[src/rtl/bullet_hit_scanner.sv]
// bullet_hit_scanner
// Collision/damage scanner that sits on the bullet store's second read port.
// Each frame tick walks the bullet slots one per cycle, tests each live
// bullet's box against the player box, pulses is_collide so the store can
// retire the bullet, and tracks player HP, invulnerability and death.
//
// Read-port protocol with the bullet store: index2 is a registered slot
// address; the store answers combinationally on position2/size2/color2/
// is_render2 within the same cycle. There is no ready/valid back-pressure:
// is_collide is a one-cycle pulse that always refers to the slot index2 held
// in the previous cycle, and the store must act on it in that cycle.
module bullet_hit_scanner #(
    parameter int NUM_BULLETS  = 3,
    parameter int HP_MAX       = 20,
    parameter int DAMAGE       = 4,
    parameter int HEAL         = 2,
    parameter int INVULN_TICKS = 30
) (
    input  logic        clk,
    input  logic        rst,
    input  logic        is_run,
    input  logic        frame_tick,
    input  logic [15:0] player_pos,
    input  logic [15:0] player_size,
    input  logic        player_moving,
    output logic [2:0]  index2,
    input  logic [15:0] position2,
    input  logic [15:0] size2,
    input  logic [1:0]  color2,
    input  logic        is_render2,
    output logic        is_collide,
    output logic [7:0]  hp,
    output logic        invuln,
    output logic        dead,
    output logic        scan_busy,
    output logic [1:0]  scan_state
);

    typedef enum logic [1:0] {
        IDLE  = 2'd0,
        SCAN  = 2'd1,
        DRAIN = 2'd2
    } state_t;

    localparam int              CW       = (INVULN_TICKS < 2) ? 1 : $clog2(INVULN_TICKS + 1);
    localparam logic [2:0]      LAST_IDX = 3'(NUM_BULLETS - 1);
    localparam logic [7:0]      HP_FULL  = 8'(HP_MAX);
    localparam logic [7:0]      DMG_V    = 8'(DAMAGE);
    localparam logic [8:0]      HEAL_V   = 9'(HEAL);
    localparam logic [8:0]      HP_FULL9 = 9'(HP_MAX);
    localparam logic [CW-1:0]   INV_LOAD = CW'(INVULN_TICKS);

    state_t        state;
    logic [CW-1:0] inv_cnt;

    // Box edges widened to 9 bits so right/bottom edges never wrap.
    logic [8:0] px, py, pw, ph;
    logic [8:0] bx, by, bw, bh;
    logic [8:0] p_right, p_bottom, b_right, b_bottom;

    assign px = {1'b0, player_pos[15:8]};
    assign py = {1'b0, player_pos[7:0]};
    assign pw = {1'b0, player_size[15:8]};
    assign ph = {1'b0, player_size[7:0]};
    assign bx = {1'b0, position2[15:8]};
    assign by = {1'b0, position2[7:0]};
    assign bw = {1'b0, size2[15:8]};
    assign bh = {1'b0, size2[7:0]};

    assign p_right  = px + pw;
    assign p_bottom = py + ph;
    assign b_right  = bx + bw;
    assign b_bottom = by + bh;

    logic nonzero_boxes;
    logic overlap;
    logic live_hit;
    logic dmg_color;
    logic dmg_hit;
    logic heal_hit;

    // A zero width or height box has no area, so it can never overlap even
    // though the strict edge compares alone could still be satisfied.
    assign nonzero_boxes = (pw != 9'd0) && (ph != 9'd0) && (bw != 9'd0) && (bh != 9'd0);
    assign overlap       = nonzero_boxes &&
                           (bx < p_right) && (px < b_right) &&
                           (by < p_bottom) && (py < b_bottom);

    // Hits only count during SCAN; once the player is dead nothing else lands,
    // so a later green slot in the same scan cannot bring the player back.
    assign live_hit  = (state == SCAN) && is_render2 && overlap && !dead;
    assign dmg_color = (color2 == 2'd0) || ((color2 == 2'd2) && player_moving);
    assign dmg_hit   = live_hit && dmg_color && !invuln;
    assign heal_hit  = live_hit && (color2 == 2'd1);

    logic [8:0] heal_sum;
    logic [7:0] hp_after_dmg;
    logic [7:0] hp_after_heal;

    assign heal_sum      = {1'b0, hp} + HEAL_V;
    assign hp_after_heal = (heal_sum >= HP_FULL9) ? HP_FULL : heal_sum[7:0];
    assign hp_after_dmg  = (hp <= DMG_V) ? 8'd0 : (hp - DMG_V);

    assign dead       = (hp == 8'd0);
    assign invuln     = (inv_cnt != '0);
    assign scan_state = state;

    // Scan sequencer: walks index2 across the slots, registers the hit pulse.
    always_ff @(posedge clk) begin
        if (rst || !is_run) begin
            state      <= IDLE;
            index2     <= 3'd0;
            is_collide <= 1'b0;
            scan_busy  <= 1'b0;
        end else begin
            is_collide <= dmg_hit || heal_hit;
            case (state)
                IDLE: begin
                    if (frame_tick && !dead) begin
                        state     <= SCAN;
                        index2    <= 3'd0;
                        scan_busy <= 1'b1;
                    end
                end
                SCAN: begin
                    if (index2 == LAST_IDX) begin
                        state <= DRAIN;
                    end else begin
                        index2 <= index2 + 3'd1;
                    end
                end
                DRAIN: begin
                    state     <= IDLE;
                    scan_busy <= 1'b0;
                end
                default: begin
                    state     <= IDLE;
                    scan_busy <= 1'b0;
                end
            endcase
        end
    end

    // Player status: HP commits with the hit pulse, invulnerability counts frames.
    always_ff @(posedge clk) begin
        if (rst || !is_run) begin
            hp      <= HP_FULL;
            inv_cnt <= '0;
        end else begin
            if (dmg_hit) begin
                hp <= hp_after_dmg;
            end else if (heal_hit) begin
                hp <= hp_after_heal;
            end

            // A damage load on the same edge as a tick wins over the decrement.
            if (dmg_hit) begin
                inv_cnt <= INV_LOAD;
            end else if (frame_tick && invuln) begin
                inv_cnt <= inv_cnt - CW'(1);
            end
        end
    end

endmodule

[config.mk]
export PLATFORM = ihp-sg13g2
export DESIGN_NAME = bullet_hit_scanner
export DESIGN_NICKNAME = d
export VERILOG_FILES = /design/src/rtl/bullet_hit_scanner.sv
export SDC_FILE = /design/constraint.sdc
export NUM_CORES = 1
export LEC_CHECK = 0
export BUFFER_PORTS_ARGS = -buffer_cell sg13g2_buf_2
export CAP_MARGIN = 0
export CORE_ASPECT_RATIO = 1.25
export CORE_MARGIN = 20
export CORE_UTILIZATION = 57
export DETAILED_ROUTE_END_ITERATION = 10
export PLACE_DENSITY = 0.8
export SLEW_MARGIN = 20
export SYNTH_ARGS = -nofsm -noshare
export SYNTH_HDL_FRONTEND = slang
export SYNTH_SLANG_ARGS = --single-unit
[constraint.sdc]
create_clock -name clk -period 2.53 [get_ports clk]
set_clock_uncertainty 0.05 [all_clocks]
set_input_delay 0.253 -clock clk [delete_from_list [all_inputs] [get_ports clk]]
set_output_delay 0.253 -clock clk [all_outputs]
set_load 0.1 [all_outputs]
==> results of run 1 <==
[cells in the final DEF, fill, tap and decap left out, types with 20 or more instances in the layout]
cell / netlist / routed
a21o_1: 20 / 20
a21oi_1: 40 / 40
buf_2: 2 / 87
inv_1: 27 / 28
nand2_1: 44 / 44
nor2_1: 59 / 59
nor3_1: 21 / 20
o21ai_1: 46 / 46
xnor2_1: 34 / 34
[worst max path at each step]
stage / start / endpoint / slack (ns) / cells past startpoint
after floorplan: hp[6]$_SDFFE_PP0P_ / hp[3]$_SDFFE_PP0P_ / 0.09 / 12
after global placement: position2[8] / hp[3]$_SDFFE_PP0P_ / 0.12 / 13
after detailed placement: position2[8] / hp[3]$_SDFFE_PP0P_ / 0.04 / 13
after CTS: position2[8] / hp[3]$_SDFFE_PP0P_ / 0.23 / 13
after global routing: size2[1] / hp[3]$_SDFFE_PP0P_ / 0.04 / 13
final: position2[11] / hp[3]$_SDFFE_PP0P_ / 0.18 / 13
[tightest hold or removal path, cell delays in order]
cell and delay, ns:
buf_2 0.06, nand2b_1 0.07, a21oi_1 0.04
[per-stage QoR]
| stage | setup WS (ns) | cells | total power (uW) | hold slack, ns |
|---|---|---|---|---|
| floorplan | 0.08951 | 521 | 681.0 | 0.2214 |
| global placement | 0.1167 | 580 | 755.3 | 0.2377 |
| detailed placement | 0.03507 | 580 | 765.6 | 0.2391 |
| CTS | 0.2292 | 586 | 905.7 | 0.2080 |
| global route | 0.04231 | 586 | 960.6 | 0.2252 |
| finish | 0.1832 | 586 | 904.1 | 0.2201 |
[power breakdown]
group / total (uW) / internal (uW) / switching, uW
sequential: 407 / 405 / 1.73
combinational: 358 / 149 / 209
clock: 139 / 73.7 / 65.3
total: 904 / 628 / 276
[flip-flops by register name, summed over array words and instances, names as in the netlist]
signal	flops
is_collide	1
inv_cnt	5
index2	3
scan_state	2
hp	7
scan_busy	1
[per-layer routing]
layer	global-route usage, %	up-vias	wire (microns)
Metal5	0	-	0
Metal1	-	1907	-
Metal2	23.64	1593	7004
Metal4	0	0	499
Metal3	11.74	110	4903
[logic make-up after synthesis]
group,Yosys count
AND/OR/NAND/NOR,232
AO/OA/AOI/OAI,135
buffers and inverters,63
XOR/XNOR,48
flip-flops,19
multiplexers,4
other,2
[cell type report]
class / count / share of cell area [%]
multi-input combinational: 419 / 66.53
clock buffer: 5 / 1.131
sequential: 19 / 14.50
inverter: 27 / 2.289
clock inverter: 1 / 0.08479
tie: 20 / 2.261
timing repair buffer: 95 / 13.20
==> summary.txt, run 1 <==
Outcome
  – Status: finished, final reports clean

Floorplan
  – IO Count: 89
  – Initial core utilization: 58.64%
  – Die Ht: 152.5 microns
  – Die Area: 19,820 sq um
  – Placement row count: 29
  – Core area: 9839 sq um
  – Tapcell Cnt: 0
  – Die width: 130.0 microns

Yosys
  – Mux contribution to synthesized area: 1.289%
  – Compound-Gate Fraction of Synth Area: 24.40%
  – Area leader, netlist: dfrbpq_1
  – Most used DFF post-synth: dfrbpq_1
  – Largest family of logic cells by synthesized area: simple AND/OR/NAND/NOR gates
  – Simple-Gate Fraction of Synth Area: 36.14%
  – Netlist cell types: 41
  – Synth Area per Inst: 11.47 sq um
  – XOR/XNOR share of the synthesized area: 12.08%
  – Sequential area share after synthesis: 16.13%
  – Warnings, synthesis: 1
  – Synthesized flop and latch total: 19
  – Post-Syn Instances: 503
  – Most frequent cell after synthesis: nor2_1
  – Synth cell count leaders: nor2_1, o21ai_1, nand2_1
  – Syn Std Cell Area: 5770 sq um
  – Synth top area share: 16.13%
  – Synth top area cells: dfrbpq_1, xnor2_1, nor2_1

Min path
  – Hold wc startpoint: is_run
  – WHS Path Cells: 3
  – Worst Hold Class: in2reg
  – Sink of the worst hold path: hp[6]$_SDFFE_PP0P_

Global routing
  – Number of global-route vias before repair: 3,405
  – Largest net degree at the start of global routing: 9
  – Initial antenna violation count: 0
  – First-pass GRT wire length: 19,920 microns
  – Remaining global-route overflow: 0
  – Overall Global Routing Usage: 8.433%

Place
  – Placer Congestion: 0.5361
  – Area after DPL: 6341 sq um
  – Hpwl dp: 10,690 microns
  – Port buffer count: 87

Final layout
  – Final nets: 659
  – ANT cells: 0
  – Util after Layout: 65.24%
  – Sequential cell area: 930.8 sq um
  – Fillcell total: 554
  – Area of the multi-input gates: 4271 sq um
  – Design area: 6419 sq um
  – Share of cells above drive strength 1: 18.26%
  – Syn-to-layout area delta: 11.26%

Detailed routing
  – Drt drc: 0
  – DRT iter0 DRCs: 258
  – Via count: 3,610
  – Drt via density: 6.160
  – ANT nets after route: 0
  – Total wire length: 12,410 microns
  – Pre-antenna DRT Iters: 4
  – Wire per inst: 21.17 microns

Worst setup path
  – Crit Path Class: in2reg
  – Flop-to-flop setup slack: 0.58 ns
  – Most frequent CP cell: a221oi_1
  – Worst-path cell chain: buf_2 -> nor3_1 -> nand2b_1 -> a221oi_1 -> or3_2 -> nand3_1 -> nor3_1 -> a22oi_1 -> a221oi_1 -> and4_1 -> mux2_2 -> a221oi_1 -> nand2b_1
  – Crit path capture type: flip-flop
  – Data arrival time of the critical path: 2.36 ns
  – Worst path max stage delay: 0.36 ns
  – Worst setup SP type: primary input
  – Worst path bufs/invs: 1
  – Worst reg2reg startpoint: hp[5]$_SDFFE_PP0P_
  – Worst Path Max Fanout: 8
  – R2R Path End: hp[4]$_SDFFE_PP1P_
  – Req. time, crit path: 2.55 ns
  – Worst Reg-to-Reg Cells: 12
  – Top Family by Delay on Critical Path: simple AND/OR/NAND/NOR gates
  – Slowest-stage cell, CP: a221oi_1

CTS
  – Num CTS Buffers: 5
  – H-tree Lvls: 2
  – Post-CTS setup buffers: 0
  – Root Buffer: buf_4
  – Post-cts sizing count: 0
  – CTS sink count: 19
  – Clock transition at path regs: 0.04 ns
  – Later-pin clock latency in the skew report: 0.19 ns
  – Clock tree buffer depth: 2
  – # hold bufs at CTS: 0
  – CTS tree: built

Timing
  – Minimum clock period: 2.347 ns
  – Final hold vios: 0
  – Worst-margin pin slew: 0.3930 ns
  – Fmax: 426.1 MHz
  – Setup TNS: 0 ns
  – Endpoints failing setup: 0
  – Worst slew margin: 84.33%
  – Max-fanout violation count: 0
  – RSZ-0062 raised after global routing: false
  – Slew Viols, Final: 0
  – Final period util: 92.76%

Flow run
  – Maxcap violations: 0

Power and ir drop
  – Pleak: 0.2418 uW
  – Pwr dens: 140.8 nW/um^2
  – Worst vdd rail ir drop: 1.511 mV
Power figures use the tool's default switching activity.
==> run 2, diff against run 1 <==
--- a/config.mk
+++ b/config.mk
@@ -7,11 +7,14 @@
 export LEC_CHECK = 0
 export BUFFER_PORTS_ARGS = -buffer_cell sg13g2_buf_2
 export CAP_MARGIN = 0
+export CELL_PAD_IN_SITES_DETAIL_PLACEMENT = 0
+export CELL_PAD_IN_SITES_GLOBAL_PLACEMENT = 1
 export CORE_ASPECT_RATIO = 1.25
 export CORE_MARGIN = 20
-export CORE_UTILIZATION = 57
+export CORE_UTILIZATION = 42
 export DETAILED_ROUTE_END_ITERATION = 10
 export PLACE_DENSITY = 0.8
+export SETUP_SLACK_MARGIN = 0.5
 export SLEW_MARGIN = 20
 export SYNTH_ARGS = -nofsm -noshare
 export SYNTH_HDL_FRONTEND = slang
==> run 2 against run 1 <==
  * Worst hold slack gained 0.030 ns
  * Non-clock buffer count up 19
  * Setup slack better by 0.18 ns
  * Sequential share of layout area decreased by 0.83 points
  * Count of clock-buffer cells in the layout grew 2
  * Core utilization is 12 points lower
  * Power grew 4.3%
  * Critical path depth grew 3
  * Register-to-register slack better by 0.06 ns
==> summary.txt, run 2 (synthesis gave the netlist of run 1 again) <==
Detailed routing
  – Wire per inst: 22.26 microns
  – Drt drc: 0
  – Metal3 wire length: 5444 microns
  – DRT iter0 DRCs: 180
  – Metal4 wire len: 260 microns
  – WL Metal2: 7806 microns
  – Pre-antenna DRT Iters: 5
  – Total wire length: 13,510 microns
  – ANT nets after route: 0
  – Drt via density: 5.881
  – Via count: 3,570

Timing
  – Fmax: 461.2 MHz
  – Worst-margin pin slew: 0.3727 ns
  – Max-fanout violation count: 0
  – Final hold vios: 0
  – Final period util: 85.70%
  – RSZ-0062 raised after global routing: true
  – Worst slew margin: 85.14%
  – Minimum clock period: 2.168 ns
  – Endpoints failing setup: 0
  – Slew Viols, Final: 0

CTS
  – CTS sink count: 19
  – CTS tree: built
  – Clock transition at path regs: 0.04 ns
  – Root Buffer: buf_4
  – H-tree Lvls: 2
  – Clock tree buffer depth: 2
  – Num CTS Buffers: 5
  – Later-pin clock latency in the skew report: 0.18 ns

Floorplan
  – Core area: 13,050 sq um
  – Initial core utilization: 44.20%
  – Tapcell Cnt: 0
  – Die width: 144.8 microns
  – Die Area: 24,770 sq um
  – Placement row count: 33
  – IO Count: 89
  – Die Ht: 171.0 microns

Power and ir drop
  – Pwr dens: 136.9 nW/um^2
  – Worst vdd rail ir drop: 1.608 mV
  – Pleak: 0.4103 uW

Global routing
  – Number of global-route vias before repair: 3,665
  – Overall Global Routing Usage: 7.379%
  – Largest net degree at the start of global routing: 9
  – Initial antenna violation count: 0
  – Remaining global-route overflow: 0
  – First-pass GRT wire length: 21,740 microns

Final layout
  – Util after Layout: 52.77%
  – Syn-to-layout area delta: 19.37%
  – Commonest non-fill, non-tap cell in the layout: buf_2
  – Final nets: 678
  – Max FFs per register: 7
  – ANT cells: 0
  – Design area: 6887 sq um
  – Leading cell types in the layout, fill and taps excluded: buf_2, nor2_1, o21ai_1
  – Share of cells above drive strength 1: 22.24%
  – Biggest regs: hp (7), inv_cnt (5), index2 (3)
  – Biggest register: hp

Flow run
  – Maxcap violations: 0

Worst setup path
  – Worst path max stage delay: 0.24 ns
  – Worst setup SP type: primary input
  – Worst Path Max Fanout: 4
  – Crit Path Class: in2reg
  – Worst-path cell chain: buf_16 -> a21o_1 -> a21oi_2 -> a221oi_1 -> buf_2 -> nor2_2 -> mux2_2 -> nor4_2 -> o21ai_1 -> a221oi_1 -> and4_2 -> buf_1 -> a21oi_2 -> buf_8 -> o21ai_1 -> a21oi_1
  – Data arrival time of the critical path: 2.18 ns
  – Flop-to-flop setup slack: 0.64 ns
  – Crit path capture type: flip-flop
  – Slowest-stage cell, CP: a221oi_1
  – Req. time, crit path: 2.55 ns

Min path
  – Worst Hold Class: reg2reg

Place
  – Port buffer count: 87
  – Placer Congestion: 0.5467
  – Hpwl dp: 11,170 microns
  – Area after DPL: 6399 sq um

Outcome
  – Status: finished, final reports clean
-- run 2: cell types whose count changed in the layout (fill, tap and decap cells not counted), moves of 4 or more --
cell / delta
dfrbpq_2: +6
buf_4: +5
a21oi_2: +5
buf_16: +4
buf_1: +15
buf_2: -5
nor3_1: -4
nor3_2: +4
a21oi_1: -5
dfrbpq_1: -6
-- run 2: metal layers --
layer	vias up	part of all wire [%]	GRT usage, %
Metal3	61	40	10.58
Metal2	1560	58	20.23
Metal5	-	0	0
Metal4	0	1.9	0.05736
Metal1	1949	-	-
-- run 2: final timing paths --
kind,end,cells after the start,from
worst max-delay path,hp[6]$_SDFFE_PP0P_,16,position2[8]
worst min-delay path,hp[7]$_SDFFE_PP0P_,2,hp[7]$_SDFFE_PP0P_
worst max register to register,hp[6]$_SDFFE_PP0P_,12,scan_state[0]$_SDFFE_PP0P_
worst min register to register,hp[7]$_SDFFE_PP0P_,2,hp[7]$_SDFFE_PP0P_
-- run 2: worst max-delay path: cells and delay by family --
family          cells  cell delay [ns]
mux                 1             0.17
simple gates        3             0.40
buf+inv             4             0.39
compound gates      8             0.97
-- run 2: through the flow --
| step | TNS, ns | std cells | total power (uW) | worst slack, ns | hold WS (ns) |
|---|---|---|---|---|---|
| after floorplan | 0 | 521 | 686.0 | 0.3189 | 0.2214 |
| after global placement | 0 | 579 | 762.5 | 0.08749 | 0.2324 |
| after detailed placement | -0.01178 | 579 | 769.0 | -0.01178 | 0.2345 |
| after CTS | 0 | 604 | 943.4 | 0.4072 | 0.2401 |
| after global routing | 0 | 607 | 1002 | 0.2157 | 0.2439 |
| final | 0 | 607 | 942.7 | 0.3618 | 0.2505 |
-- run 2: layout make-up --
class,count,area [sq um]
clock buffer,7,87.09
clock inverter,1,5.443
fill,825,6165
inverter,27,152.4
multi-input combinational,419,4358
sequential,19,941.7
tie,20,145.2
timing repair buffer,114,1198
-- run 2: power breakdown --
group | internal (uW) | switching, uW | total [uW]
clock | 82.7 | 69.6 | 153
sequential | 406 | 1.92 | 408
combinational | 168 | 214 | 383
total | 657 | 286 | 943
-- run 2: repair_timing --
| item | CTS | global route |
|---|---|---|
| pin swaps | 23 | 8 |
| hold buffers | 0 | 0 |
| setup buffers | 17 | 3 |
| setup endpoints to repair | 12 | 12 |
| gates resized for setup | 19 | 7 |
==> run 3, diff against run 2 <==
--- a/config.mk
+++ b/config.mk
@@ -5,15 +5,16 @@
 export SDC_FILE = /design/constraint.sdc
 export NUM_CORES = 1
 export LEC_CHECK = 0
+export ABC_AREA = 1
 export BUFFER_PORTS_ARGS = -buffer_cell sg13g2_buf_2
 export CAP_MARGIN = 0
 export CELL_PAD_IN_SITES_DETAIL_PLACEMENT = 0
 export CELL_PAD_IN_SITES_GLOBAL_PLACEMENT = 1
 export CORE_ASPECT_RATIO = 1.25
 export CORE_MARGIN = 20
-export CORE_UTILIZATION = 42
+export CORE_UTILIZATION = 39
 export DETAILED_ROUTE_END_ITERATION = 10
-export PLACE_DENSITY = 0.8
+export PLACE_DENSITY = 0.79
 export SETUP_SLACK_MARGIN = 0.5
 export SLEW_MARGIN = 20
 export SYNTH_ARGS = -nofsm -noshare
==> run 3 against run 2 <==
  * Synthesized cell count stayed put
  * Routed wire length is 10% lower
  * Combinational power hardly changed
  * Setup slack better by 0.24 ns
  * Highest routed layer unchanged
==> summary.txt, run 3 <==
Outcome
  – Status: finished, final reports clean

Detailed routing
  – Drt via density: 5.014
  – Total wire length: 12,160 microns
  – Drt drc: 0
  – ANT nets after route: 0
  – Via count: 3,154
  – Pre-antenna DRT Iters: 4
  – DRT iter0 DRCs: 146
  – Wire per inst: 19.33 microns

Worst setup path
  – Flop-to-flop setup slack: 0.86 ns
  – Setup crit start: player_pos[9]
  – Crit Path Class: in2reg
  – Worst path max stage delay: 0.13 ns
  – Worst Path Max Fanout: 8
  – Worst Reg-to-Reg Cells: 13
  – Top Family by Delay on Critical Path: simple AND/OR/NAND/NOR gates
  – Most frequent CP cell: nand2_2
  – R2R Path End: hp[4]$_SDFFE_PP1P_
  – Worst reg2reg startpoint: inv_cnt[0]$_SDFFE_PP0P_
  – Data arrival time of the critical path: 1.96 ns
  – Slowest-stage cell, CP: o21ai_1
  – Worst-path cell chain: buf_2 -> nor2_2 -> o21ai_1 -> nand2_2 -> nand2_2 -> nand2_2 -> nand2_1 -> nand2_2 -> nand2_2 -> nand2_2 -> nand2_1 -> nand2_2 -> nand3_1 -> nor2b_2 -> nor2_2 -> nand2_1 -> nand3_1 -> nor2b_2 -> nand2b_2 -> buf_8 -> nor2_2 -> nand2_2 -> nor2b_2
  – Req. time, crit path: 2.56 ns
  – Worst setup SP type: primary input
  – Worst path bufs/invs: 2
  – Crit path capture type: flip-flop

Final layout
  – Non-filler cells, final: 629
  – Design area: 6441 sq um
  – ANT cells: 0
  – Leading cell types in the layout, fill and taps excluded: nand2_1, buf_2, nand2_2
  – Sequential cell area: 930.8 sq um
  – Final nets: 702
  – Area of the multi-input gates: 3816 sq um
  – Share of cells above drive strength 1: 31.16%
  – Syn-to-layout area delta: 26.20%
  – Max FFs per register: 7
  – Biggest register: hp
  – Commonest non-fill, non-tap cell in the layout: nand2_1
  – Fillcell total: 843
  – Biggest regs: hp (7), inv_cnt (5), index2 (3)

Timing
  – Setup TNS: 0 ns
  – Final period util: 76.39%
  – RSZ-0062 raised after global routing: true
  – Worst-margin pin slew: 0.2719 ns
  – Worst slew margin: 89.16%
  – Endpoints failing setup: 0
  – Max-fanout violation count: 0
  – Slew Viols, Final: 0
  – Fmax: 517.4 MHz
  – Final hold vios: 0
  – Minimum clock period: 1.933 ns

Power and ir drop
  – Flop pwr share: 43.3%
  – Switch Pwr: 298.4 uW
  – Internal Pwr Total: 641.8 uW
  – Comb power frac: 40.6%
  – Pwr dens: 146.0 nW/um^2
  – Worst vdd rail ir drop: 1.939 mV
  – Power consumption: 940.6 uW
  – Pleak: 0.4121 uW
  – Sw frac: 31.72%
  – Clock power frac: 16.1%

Yosys
  – Area leader, netlist: nand2_1
  – Synth cell count leaders: nand2_1, inv_1, nand2_2
  – Netlist cell types: 31
  – Sequential area share after synthesis: 18.24%
  – Synth top area share: 20.05%
  – Synth top area cells: nand2_1, dfrbpq_1, nand2_2
  – Synth Area per Inst: 10.15 sq um
  – Post-Syn Instances: 503
  – Most used DFF post-synth: dfrbpq_1
  – Most frequent cell after synthesis: nand2_1
  – Synthesized flop and latch total: 19
  – Warnings, synthesis: 1
  – Syn Std Cell Area: 5104 sq um

Global routing
  – First-pass GRT wire length: 18,890 microns
  – Largest net degree at the start of global routing: 9
  – Number of global-route vias before repair: 3,088
  – Remaining global-route overflow: 0
  – Overall Global Routing Usage: 6.906%
  – Initial antenna violation count: 0

Min path
  – Sink of the worst hold path: hp[1]$_SDFFE_PP0P_
  – Worst Hold Class: in2reg
  – WHS Path Cells: 4
  – Hold wc startpoint: rst

CTS
  – Num CTS Buffers: 5
  – CTS tree: built
  – Later-pin clock latency in the skew report: 0.19 ns
  – CTS sink count: 19
  – H-tree Lvls: 2
  – # hold bufs at CTS: 0
  – Clock tree buffer depth: 2
  – Root Buffer: buf_4
  – Clock transition at path regs: 0.04 ns

Place
  – Area after DPL: 5997 sq um
  – Placer Congestion: 0.5225
  – Hpwl dp: 10,530 microns
  – Cell total after placement: 607
  – Port buffer count: 87

Floorplan
  – IO Count: 89
  – Core area: 12,690 sq um
  – Die Ht: 167.9 microns
  – Die Area: 23,900 sq um
  – Tapcell Cnt: 0
  – Placement row count: 33
  – Die width: 142.3 microns
  – Initial core utilization: 40.21%

Flow run
  – Maxcap violations: 0
## run 3: changes by cell type in the layout (fill, tap and decap cells not counted), moves of 13 or more
cell / previous run / this run
nand2_1: 43 / 122
nand2_2: 2 / 73
inv_1: 27 / 69
xnor2_1: 34 / 4
o21ai_1: 46 / 18
nor2_1: 59 / 35
a21o_1: 20 / 0
a221oi_1: 14 / 1
nand3_1: 16 / 29
## run 3: layer usage
metal	track usage, %	wire length, microns	vias to the layer above
Metal5	0	0	-
Metal1	-	-	1809
Metal2	19.37	7167	1287
Metal3	9.356	4691	58
Metal4	0	299	0
## run 3: worst min-delay path: stages
cell,delay [ns]
buf_2,0.06
nor2b_2,0.06
nand2_2,0.05
nor2b_2,0.02
## run 3: kinds of logic (layout without fill, tap and decap cells)
group           after synthesis  after routing  share of synthesized area (%)
buf+inv                      75            183                          8.923
xor+xnor                     29             29                          8.247
flops                        19             19                          18.24
simple gates                327            327                          55.10
other cells                   2             20                         0.2844
compound gates               51             51                          9.207
## run 3: worst max-delay path by stage
stage / endpoint / cells after the start
after detailed placement: hp[3]$_SDFFE_PP0P_ / 23
after CTS: hp[1]$_SDFFE_PP0P_ / 23
final: hp[1]$_SDFFE_PP0P_ / 23
after global routing: hp[3]$_SDFFE_PP0P_ / 24
after global placement: hp[3]$_SDFFE_PP0P_ / 22
after floorplan: hp[1]$_SDFFE_PP0P_ / 15
## run 3: power by group through the flow
stage / clock (uW) / sequential (uW) / combinational [uW]
after floorplan: 0 / 420 / 239
after global placement: 0 / 412 / 346
after detailed placement: 0 / 412 / 351
after CTS: 156 / 407 / 353
after global routing: 170 / 407 / 429
final: 151 / 407 / 382
## run 3: layout make-up
cell class                 instances  area share [%]
clock buffer                       5           1.127
clock inverter                     1         0.08451
inverter                          70           6.141
multi-input combinational        407           59.24
sequential                        19           14.45
tie                               20           2.254
timing repair buffer             107           16.70
## run 3: repair_timing
| item | CTS | global route |
|---|---|---|
| cloned | 0 | 0 |
| pin swaps | 0 | 26 |
| gates resized for setup | 1 | 41 |
| setup endpoints to repair | 4 | 11 |
| setup buffers | 2 | 14 |
## run 3: per-stage QoR
step / setup slack, ns / hold slack (ns) / util, %
final: 0.5972 / 0.2323 / 50.74
after global routing: 0.4794 / 0.2270 / 50.74
after CTS: 0.5391 / 0.2270 / 48.04
after detailed placement: 0.2900 / 0.2300 / 47.24
after global placement: 0.3200 / 0.2269 / 47.24
after floorplan: 0.6184 / 0.2267 / -
